`src/rtl/uart_rx_oversample.sv`:
```
// rtl/uart_rx_oversample.sv - 16x oversampled 8N1 UART receiver with majority-vote bit recovery
// Define UART_PARITY_EN for 8E1 framing with a parity-error pulse.
module uart_rx_oversample #(
    parameter int CLK_FREQ   = 16_000_000,
    parameter int BAUD       = 1_000_000,
    parameter int OVERSAMPLE = 16
) (
    input  logic       clk,
    input  logic       reset,
    input  logic       i_rx_data,
    output logic [7:0] o_rx_data,
    output logic       o_rx_done,
    output logic       o_rx_active,
    output logic       o_rx_frame_err,
    output logic       o_rx_parity_err
);

    localparam int DIV = CLK_FREQ / (BAUD * OVERSAMPLE);
    localparam int TW  = $clog2(DIV) + 1;

    typedef enum logic [2:0] {
        ST_IDLE,
        ST_START,
        ST_DATA,
`ifdef UART_PARITY_EN
        ST_PARITY,
`endif
        ST_STOP,
        ST_WAIT_HIGH
    } state_t;

    state_t      state_q, state_d;
    logic [TW-1:0] tick_cnt_q, tick_cnt_d;
    logic        sync1_q, sync1_d;
    logic        sync2_q, sync2_d;
    logic        rx_prev_q, rx_prev_d;
    logic [3:0]  s_q, s_d;
    logic [2:0]  bit_idx_q, bit_idx_d;
    logic        samp7_q, samp7_d;
    logic        samp8_q, samp8_d;
    logic [7:0]  shift_q, shift_d;
    logic [7:0]  data_q, data_d;
    logic        done_q, done_d;
    logic        active_q, active_d;
    logic        ferr_q, ferr_d;
`ifdef UART_PARITY_EN
    logic        perr_q, perr_d;
    logic        parity_bad_q, parity_bad_d;
`endif

    logic tick;
    logic rx_s;
    logic maj;
    logic sample_pt;

    always_comb begin
        tick      = (tick_cnt_q == TW'(DIV - 1));
        rx_s      = sync2_q;
        maj       = (samp7_q & samp8_q) | (samp7_q & rx_s) | (samp8_q & rx_s);
        sample_pt = tick && (s_q == 4'd9);

        state_d    = state_q;
        tick_cnt_d = tick ? '0 : tick_cnt_q + TW'(1);
        sync1_d    = i_rx_data;
        sync2_d    = sync1_q;
        rx_prev_d  = rx_s;
        s_d        = s_q;
        bit_idx_d  = bit_idx_q;
        samp7_d    = samp7_q;
        samp8_d    = samp8_q;
        shift_d    = shift_q;
        data_d     = data_q;
        done_d     = 1'b0;
        active_d   = active_q;
        ferr_d     = 1'b0;
`ifdef UART_PARITY_EN
        perr_d       = 1'b0;
        parity_bad_d = parity_bad_q;
`endif

        // s wraps at every bit boundary; votes at 7 and 8 are held for the decision at 9
        if (tick) begin
            s_d = (s_q == 4'd15) ? 4'd0 : s_q + 4'd1;
            if (s_q == 4'd7) samp7_d = rx_s;
            if (s_q == 4'd8) samp8_d = rx_s;
        end

        case (state_q)
            ST_IDLE: begin
                s_d = 4'd0;
                if (rx_prev_q && !rx_s) state_d = ST_START;
            end
            ST_START: begin
                if (sample_pt) begin
                    if (!maj) begin
                        state_d   = ST_DATA;
                        active_d  = 1'b1;
                        bit_idx_d = 3'd0;
                    end else begin
                        state_d = ST_IDLE;
                    end
                end
            end
            ST_DATA: begin
                if (sample_pt) begin
                    shift_d   = {maj, shift_q[7:1]};
                    bit_idx_d = bit_idx_q + 3'd1;
                    if (bit_idx_q == 3'd7) begin
`ifdef UART_PARITY_EN
                        state_d = ST_PARITY;
`else
                        state_d = ST_STOP;
`endif
                    end
                end
            end
`ifdef UART_PARITY_EN
            ST_PARITY: begin
                if (sample_pt) begin
                    parity_bad_d = ^{shift_q, maj};
                    state_d      = ST_STOP;
                end
            end
`endif
            ST_STOP: begin
                // Deciding at mid-stop leaves half a bit to catch a back-to-back start edge
                if (sample_pt) begin
                    active_d = 1'b0;
                    if (maj) begin
                        state_d = ST_IDLE;
`ifdef UART_PARITY_EN
                        if (parity_bad_q) begin
                            perr_d = 1'b1;
                        end else begin
                            data_d = shift_q;
                            done_d = 1'b1;
                        end
`else
                        data_d = shift_q;
                        done_d = 1'b1;
`endif
                    end else begin
                        ferr_d  = 1'b1;
                        state_d = ST_WAIT_HIGH;
                    end
                end
            end
            ST_WAIT_HIGH: begin
                if (rx_s) state_d = ST_IDLE;
            end
            default: state_d = ST_IDLE;
        endcase
    end

    always_ff @(posedge clk) begin
        if (reset) begin
            state_q    <= ST_IDLE;
            tick_cnt_q <= '0;
            sync1_q    <= 1'b1;
            sync2_q    <= 1'b1;
            rx_prev_q  <= 1'b1;
            s_q        <= 4'd0;
            bit_idx_q  <= 3'd0;
            samp7_q    <= 1'b1;
            samp8_q    <= 1'b1;
            shift_q    <= 8'h00;
            data_q     <= 8'h00;
            done_q     <= 1'b0;
            active_q   <= 1'b0;
            ferr_q     <= 1'b0;
`ifdef UART_PARITY_EN
            perr_q       <= 1'b0;
            parity_bad_q <= 1'b0;
`endif
        end else begin
            state_q    <= state_d;
            tick_cnt_q <= tick_cnt_d;
            sync1_q    <= sync1_d;
            sync2_q    <= sync2_d;
            rx_prev_q  <= rx_prev_d;
            s_q        <= s_d;
            bit_idx_q  <= bit_idx_d;
            samp7_q    <= samp7_d;
            samp8_q    <= samp8_d;
            shift_q    <= shift_d;
            data_q     <= data_d;
            done_q     <= done_d;
            active_q   <= active_d;
            ferr_q     <= ferr_d;
`ifdef UART_PARITY_EN
            perr_q       <= perr_d;
            parity_bad_q <= parity_bad_d;
`endif
        end
    end

    assign o_rx_data      = data_q;
    assign o_rx_done      = done_q;
    assign o_rx_active    = active_q;
    assign o_rx_frame_err = ferr_q;
`ifdef UART_PARITY_EN
    assign o_rx_parity_err = perr_q;
`else
    assign o_rx_parity_err = 1'b0;
`endif

endmodule

```
`config.mk`:
```
export PLATFORM = asap7
export DESIGN_NAME = uart_rx_oversample
export DESIGN_NICKNAME = d
export VERILOG_FILES = /design/src/rtl/uart_rx_oversample.sv
export SDC_FILE = /design/constraint.sdc
export NUM_CORES = 1
export LEC_CHECK = 0
export ABC_CLOCK_PERIOD_IN_PS = 285
export BUFFER_PORTS_ARGS = -buffer_cell BUFx2_ASAP7_75t_R
export CELL_PAD_IN_SITES_DETAIL_PLACEMENT = 1
export CELL_PAD_IN_SITES_GLOBAL_PLACEMENT = 1
export CORE_UTILIZATION = 45
export CORNER = BC
export CTS_CLUSTER_DIAMETER = 8
export DETAILED_ROUTE_END_ITERATION = 10
export HOLD_SLACK_MARGIN = 3.0
export PLACE_DENSITY = 0.78
export SLEW_MARGIN = 25
export SYNTH_ARGS = -nofsm -noshare
export SYNTH_HDL_FRONTEND = slang
export SYNTH_SLANG_ARGS = --single-unit
export TNS_END_PERCENT = 20
```
`constraint.sdc`:
```
# times in ps, capacitances in fF
create_clock -name clk -period 285 [get_ports clk]
set_input_delay 57 -clock clk [delete_from_list [all_inputs] [get_ports clk]]
set_output_delay 57 -clock clk [all_outputs]
set_load 1 [all_outputs]
```
; ---- Word-level counts from Yosys, hierarchy flattened
; Cells that the tools add are included.
[totals]
output_inout_bits = 12
in_bits = 3
word_cells = 77
reg_bits = 35
[op_classes]
eq_ne = 16
reduce_logical = 16
add_sub_neg = 3
n_mux = 20
n_bitwise = 8
[ops]
columns = op, count
row1 = $mux W3, 10
row2 = $pmux W3 S5, 1
row3 = $ne A2 B2 Y1 const B, 7
row4 = $eq A4 B4 Y1 const B, 3
row5 = $reduce_and A4 Y1, 2
row6 = $eq A3 B2 Y1 const B, 2
row7 = $eq A3 B3 Y1 const B, 2
row8 = $pmux W3 S2, 1
row9 = $reduce_and A2 Y1, 3
row10 = $reduce_and A6 Y1, 1
row11 = $mux W1, 5
row12 = $add A4 B1 Y4 const B, 1
row13 = $eq A4 B3 Y1 const B, 1
row14 = $mux W4, 1
row15 = $reduce_bool A2 Y1, 2
row16 = $reduce_or A2 Y1, 2
row17 = $add A3 B1 Y3 const B, 1
row18 = $and A1 B1 Y1, 3
row19 = $eq A3 B1 Y1 const B, 1
row20 = $logic_not A3 Y1, 1
row21 = $not A1 Y1, 3
row22 = $reduce_and A3 Y1, 1
row23 = $reduce_or A3 Y1, 1
row24 = $logic_and A1 B1 Y1, 2
row25 = 5 further kinds, 6

; ---- Depth between registers and ports, before layout
[logic_depth]
depth_word = 6
mapped_depth = 7
depth_no_buf = 5

; ---- Least setup slack after synthesis
; OpenSTA, ideal clock, no wires.
[synth_timing]
path_kind = register to register
startpoint = register s_q[0]
endpoint = register data_q[6], in the netlist o_rx_data[6]
path_slack_ps = 92.5
period_less_slack_ps = 192.5
stages_incl_launch_ff = 7
setup_time_ps = 10.1
t_required_ps = 274.9
n_path_buf = 1
arrival_ps = 182.4
path_cell_list = DFFHQNx1 INVx1 AND5x2 AND5x2 BUFx6f NAND2x1 OA211x2
[synth_via]
elab_chain_len = 3
[synth_lines]
columns = item, line
row1 = start: declaration, 37  ; logic [3:0] s_q, s_d;
row2 = start signal: assignment, 162  ; s_q <= 4'd0;
row3 = start signal: assignment, 181  ; s_q <= s_d;
row4 = $eq A4 B4 Y1, 60  ; sample_pt = tick && (s_q == 4'd9);
row5 = $logic_and A1 B1 Y1, 60
row6 = $reduce_and A3 Y1 (no source line), --
row7 = end signal: assignment, 186  ; data_q <= data_d;
row8 = end: declaration, 42  ; logic [7:0] data_q, data_d;
; Every way passes these cells.
; A chain may end at the register's enable or synchronous reset.

; ---- Worst setup path after layout
[layout_timing]
startpoint = register s_q[0]
endpoint = register data_q[3], in the netlist o_rx_data[3]
; Same word-level chain as after synthesis.

==> metrics.txt <==
# TYPE chip_impl_metric gauge
chip_impl_metric{name="grt_max_degree",unit=""} 26
chip_impl_metric{name="drtPass1Iterations",unit=""} 2
chip_impl_metric{name="worst_path_max_fanout",unit=""} 17
chip_impl_info{name="cts_root_buffer",value="BUFx2_ASAP7_75t_R"} 1
chip_impl_metric{name="power_density",unit="nW/um^2"} 12190
chip_impl_info{name="timing.critical_path.mode_cell",value="AND5x2_ASAP7_75t_R"} 1
chip_impl_metric{name="worstSkewPairLatency",unit="ps"} 37
chip_impl_metric{name="io_pins",unit=""} 15
chip_impl_info{name="synth.top_cells.by_area",value="DFFHQNx1_ASAP7_75t_R, OA211x2_ASAP7_75t_R, NAND2x1_ASAP7_75t_R"} 1
chip_impl_info{name="rsz0062_at_grt",value="false"} 1
chip_impl_info{name="path_class",value="reg2reg"} 1
chip_impl_metric{name="antenna_cells",unit=""} 0
chip_impl_metric{name="die_height",unit="um"} 9.068
chip_impl_info{name="critical_path.endpoint",value="o_rx_data[3]"} 1
chip_impl_metric{name="fin_setup_tns",unit="ps"} 0
chip_impl_metric{name="gr_overflow_total",unit=""} 0
chip_impl_metric{name="crit_path_max_incr_delay",unit="ps"} 54
chip_impl_metric{name="netlist_area",unit="um^2"} 22.48
chip_impl_metric{name="num_vias",unit=""} 1451
chip_impl_metric{name="dieWidth",unit="um"} 9.068
chip_impl_metric{name="grt_pass1_vias",unit=""} 1429
chip_impl_info{name="worstSetupStartpoint",value="s_q[0]"} 1
chip_impl_metric{name="min_period",unit="ps"} 203.5
chip_impl_metric{name="gp_routability_congestion",unit=""} 0.5019
chip_impl_metric{name="finish.net_count",unit=""} 187
chip_impl_info{name="most_common_library_cell_in_the_layout_ignoring_fill_and_taps",value="DFFHQNx1_ASAP7_75t_R"} 1
chip_impl_metric{name="start_util",unit=""} 0.4745
chip_impl_info{name="layout.cells.most_common_list",value="DFFHQNx1_ASAP7_75t_R, INVx1_ASAP7_75t_R, OA211x2_ASAP7_75t_R, BUFx2_ASAP7_75t_R, NAND2x1_ASAP7_75t_R"} 1
chip_impl_info{name="worst_r2r_startpoint",value="s_q[0]"} 1
chip_impl_info{name="timing.critical_path.cells",value="INVx1 -> AND5x2 -> AND5x2 -> NAND2x1 -> OA211x2"} 1
chip_impl_metric{name="total_leakage_power",unit="nW"} 15.75
chip_impl_metric{name="max_freq",unit="MHz"} 4913
chip_impl_metric{name="htree_levels",unit=""} 2
chip_impl_info{name="netlist.top_cell.by_area",value="DFFHQNx1_ASAP7_75t_R"} 1
chip_impl_metric{name="detail_route.iter0.violations",unit=""} 56
chip_impl_metric{name="route.antenna.remaining_nets",unit=""} 0
chip_impl_metric{name="drc_errors",unit=""} 0
chip_impl_metric{name="layout_stage_area_growth_over_the_synthesis_result",unit="%"} 10.31
chip_impl_metric{name="clock_sink_total",unit=""} 35
chip_impl_metric{name="synth.top_cell.area_share",unit=""} 0.4540
chip_impl_metric{name="grt_util_all_layers",unit=""} 0.06150
chip_impl_info{name="outcome",value="completed"} 1
chip_impl_metric{name="synth_sequential_area_ratio",unit=""} 0.4540
chip_impl_info{name="critical_path.slowest_cell",value="AND5x2_ASAP7_75t_R"} 1
chip_impl_info{name="crit-reg2reg-capture",value="o_rx_data[3]"} 1
chip_impl_metric{name="postCtsResizedCells",unit=""} 0
chip_impl_metric{name="finalWirelength",unit="um"} 368
chip_impl_metric{name="grt_pass1_wl",unit="um"} 620
chip_impl_info{name="worstSetupStartpointType",value="register"} 1
chip_impl_metric{name="cts_buffer_count",unit=""} 5
chip_impl_metric{name="tightestPinTransition",unit="ps"} 113.0
chip_impl_metric{name="r2r.worst_path.cells",unit=""} 5
chip_impl_metric{name="dpl.hpwl",unit="um"} 280.7
chip_impl_metric{name="synthesis.instances",unit=""} 172
chip_impl_metric{name="design.die.area",unit="um^2"} 82.23
chip_impl_metric{name="dr_wl_cell",unit="um"} 1.566
chip_impl_metric{name="post_cts.repair.setup_buffers",unit=""} 0
chip_impl_metric{name="crit_required",unit="ps"} 322
chip_impl_metric{name="report.final.slew_viol_count",unit=""} 0
chip_impl_metric{name="vias_per_cell",unit=""} 6.174
chip_impl_info{name="tritoncts",value="built"} 1
chip_impl_metric{name="worstPathArrival",unit="ps"} 240
chip_impl_metric{name="worst_slew_margin_rel",unit=""} 0.6468
chip_impl_metric{name="std_cell_rows",unit=""} 25
chip_impl_info{name="hp-class",value="reg2reg"} 1
chip_impl_metric{name="timing.final.crit_share",unit=""} 0.7142
chip_impl_metric{name="holdBufCountCts",unit=""} 0
chip_impl_metric{name="synth.lib_cells_used.distinct",unit=""} 27
chip_impl_metric{name="numPortBuffers",unit=""} 13
chip_impl_metric{name="proportion_of_layout_cells_with_a_drive_suffix_above_1",unit=""} 0.3189
chip_impl_metric{name="final_util",unit=""} 0.5234
chip_impl_metric{name="synth-seq-cells",unit=""} 35
chip_impl_metric{name="peak_supply_drop",unit="uV"} 2160
chip_impl_metric{name="yosys_warnings",unit=""} 1
chip_impl_metric{name="worst_clock_skew",unit="ps"} 2.698
chip_impl_info{name="endpoint_kind",value="register"} 1
chip_impl_metric{name="hold_violations",unit=""} 0
chip_impl_metric{name="largest_buffer_count_on_any_clock_path",unit=""} 2
chip_impl_metric{name="setup-violations-final",unit=""} 0
chip_impl_metric{name="cts.reportedPaths.clkPinSlew",unit="ps"} 23
chip_impl_metric{name="core_region_area",unit="um^2"} 47.39
chip_impl_metric{name="synthesis.area_per_instance",unit="um^2"} 0.1307
chip_impl_metric{name="maxCapViolCount",unit=""} 0
chip_impl_metric{name="regToRegSetupSlack",unit="ps"} 81
chip_impl_metric{name="n_fill_cell",unit=""} 329
## power by group
| group | switching, W | leakage [nW] | internal, W |
|---|---|---|---|
| clock | 0.0000606 | 0.435 | 0.0000449 |
| sequential | 0.00000267 | 5.58 | 0.000185 |
| combinational | 0.00000540 | 9.73 | 0.00000387 |
| total | 0.0000687 | 15.7 | 0.000234 |
## kinds of logic after synthesis
| group | share of synthesized area |
|---|---|
| simple gates | 0.2023 |
| flops | 0.4540 |
| other cells | 0.001946 |
| buf+inv | 0.1005 |
| compound gates | 0.2341 |
| xor+xnor | 0.007134 |
## flip-flops by register name, indices dropped and copies added (netlist names)
register and cells:
o_rx_data 8, shift_q 8, s_q 4, bit_idx_q 3, state_q 3, o_rx_active 1, o_rx_done 1, o_rx_frame_err 1
rx_prev_d 1, rx_prev_q 1, samp7_q 1, samp8_q 1, sync1_q 1, tick_cnt_q 1
## worst min path at each step
stage	slack [ps]	from	cells past startpoint	end
after global placement	31	sync1_q	1	rx_prev_d
after CTS	31	i_rx_data	2	sync1_q
after floorplan	30	sync1_q	1	rx_prev_d
final	31	sync1_q	1	rx_prev_d
after global routing	29	i_rx_data	2	sync1_q
after detailed placement	31	sync1_q	1	rx_prev_d
## synth_stat cells
cell type,instances
AND2x2_ASAP7_75t_R,3
AND3x1_ASAP7_75t_R,6
AND4x1_ASAP7_75t_R,2
AND4x2_ASAP7_75t_R,1
AND5x1_ASAP7_75t_R,2
AND5x2_ASAP7_75t_R,2
AO21x1_ASAP7_75t_R,14
AO221x1_ASAP7_75t_R,1
AOI211x1_ASAP7_75t_R,1
AOI21x1_ASAP7_75t_R,3
AOI221x1_ASAP7_75t_R,1
BUFx2_ASAP7_75t_R,7
BUFx6f_ASAP7_75t_R,2
DFFHQNx1_ASAP7_75t_R,35
INVx1_ASAP7_75t_R,32
INVx2_ASAP7_75t_R,1
NAND2x1_ASAP7_75t_R,18
NAND3x1_ASAP7_75t_R,1
NOR2x1_ASAP7_75t_R,2
OA211x2_ASAP7_75t_R,19
OA21x2_ASAP7_75t_R,7
OAI21x1_ASAP7_75t_R,2
OR2x2_ASAP7_75t_R,4
OR3x1_ASAP7_75t_R,3
OR4x1_ASAP7_75t_R,1
TIELOx1_ASAP7_75t_R,1
XNOR2x2_ASAP7_75t_R,1
## metrics by stage
step | setup WS, ps | instances | power [W] | cell area [um^2] | hold WS (ps)
6_report | 81.47 | 235 | 0.0003022 | 24.80 | 31.05
5_1_grt | 75.95 | 235 | 0.0003100 | 24.80 | 29.34
4_1_cts | 80.72 | 235 | 0.0003040 | 24.80 | 30.52
3_5_place_dp | 76.35 | 227 | 0.0002044 | 24.13 | 30.92
3_3_place_gp | 81.73 | 227 | 0.0002041 | 24.13 | 30.65
2_1_floorplan | 92.51 | 173 | 0.0002036 | 22.53 | 30.38
## layer usage
layer	up-vias	GRT usage	routed length, um
M1	596	-	-
M2	789	0.1286	144
M3	51	0.1233	183
M4	15	0.02327	28
M5	0	0.02435	12
M6	0	0	0
M7	-	0	0
## final cells by class
cell class,count,area [um^2],share of cell area
Clock buffer,8,0.6707,0.02704
Sequential cell,35,10.21,0.4115
Inverter,33,1.458,0.05879
Tie cell,2,0.08748,0.003527
Multi-Input combinational cell,94,9.973,0.4021
Tap cell,50,1.458,0.05879
Timing Repair Buffer,13,0.9477,0.03821
## critical path: cells and delay by family, from the launching register on
family                 cells  cell delay [ps]
buffers and inverters      1               13
AND/OR/NAND/NOR            3              108
AO/OA/AOI/OAI              1               27
flip-flops                 1               51
(Power assumes the default switching activity.)
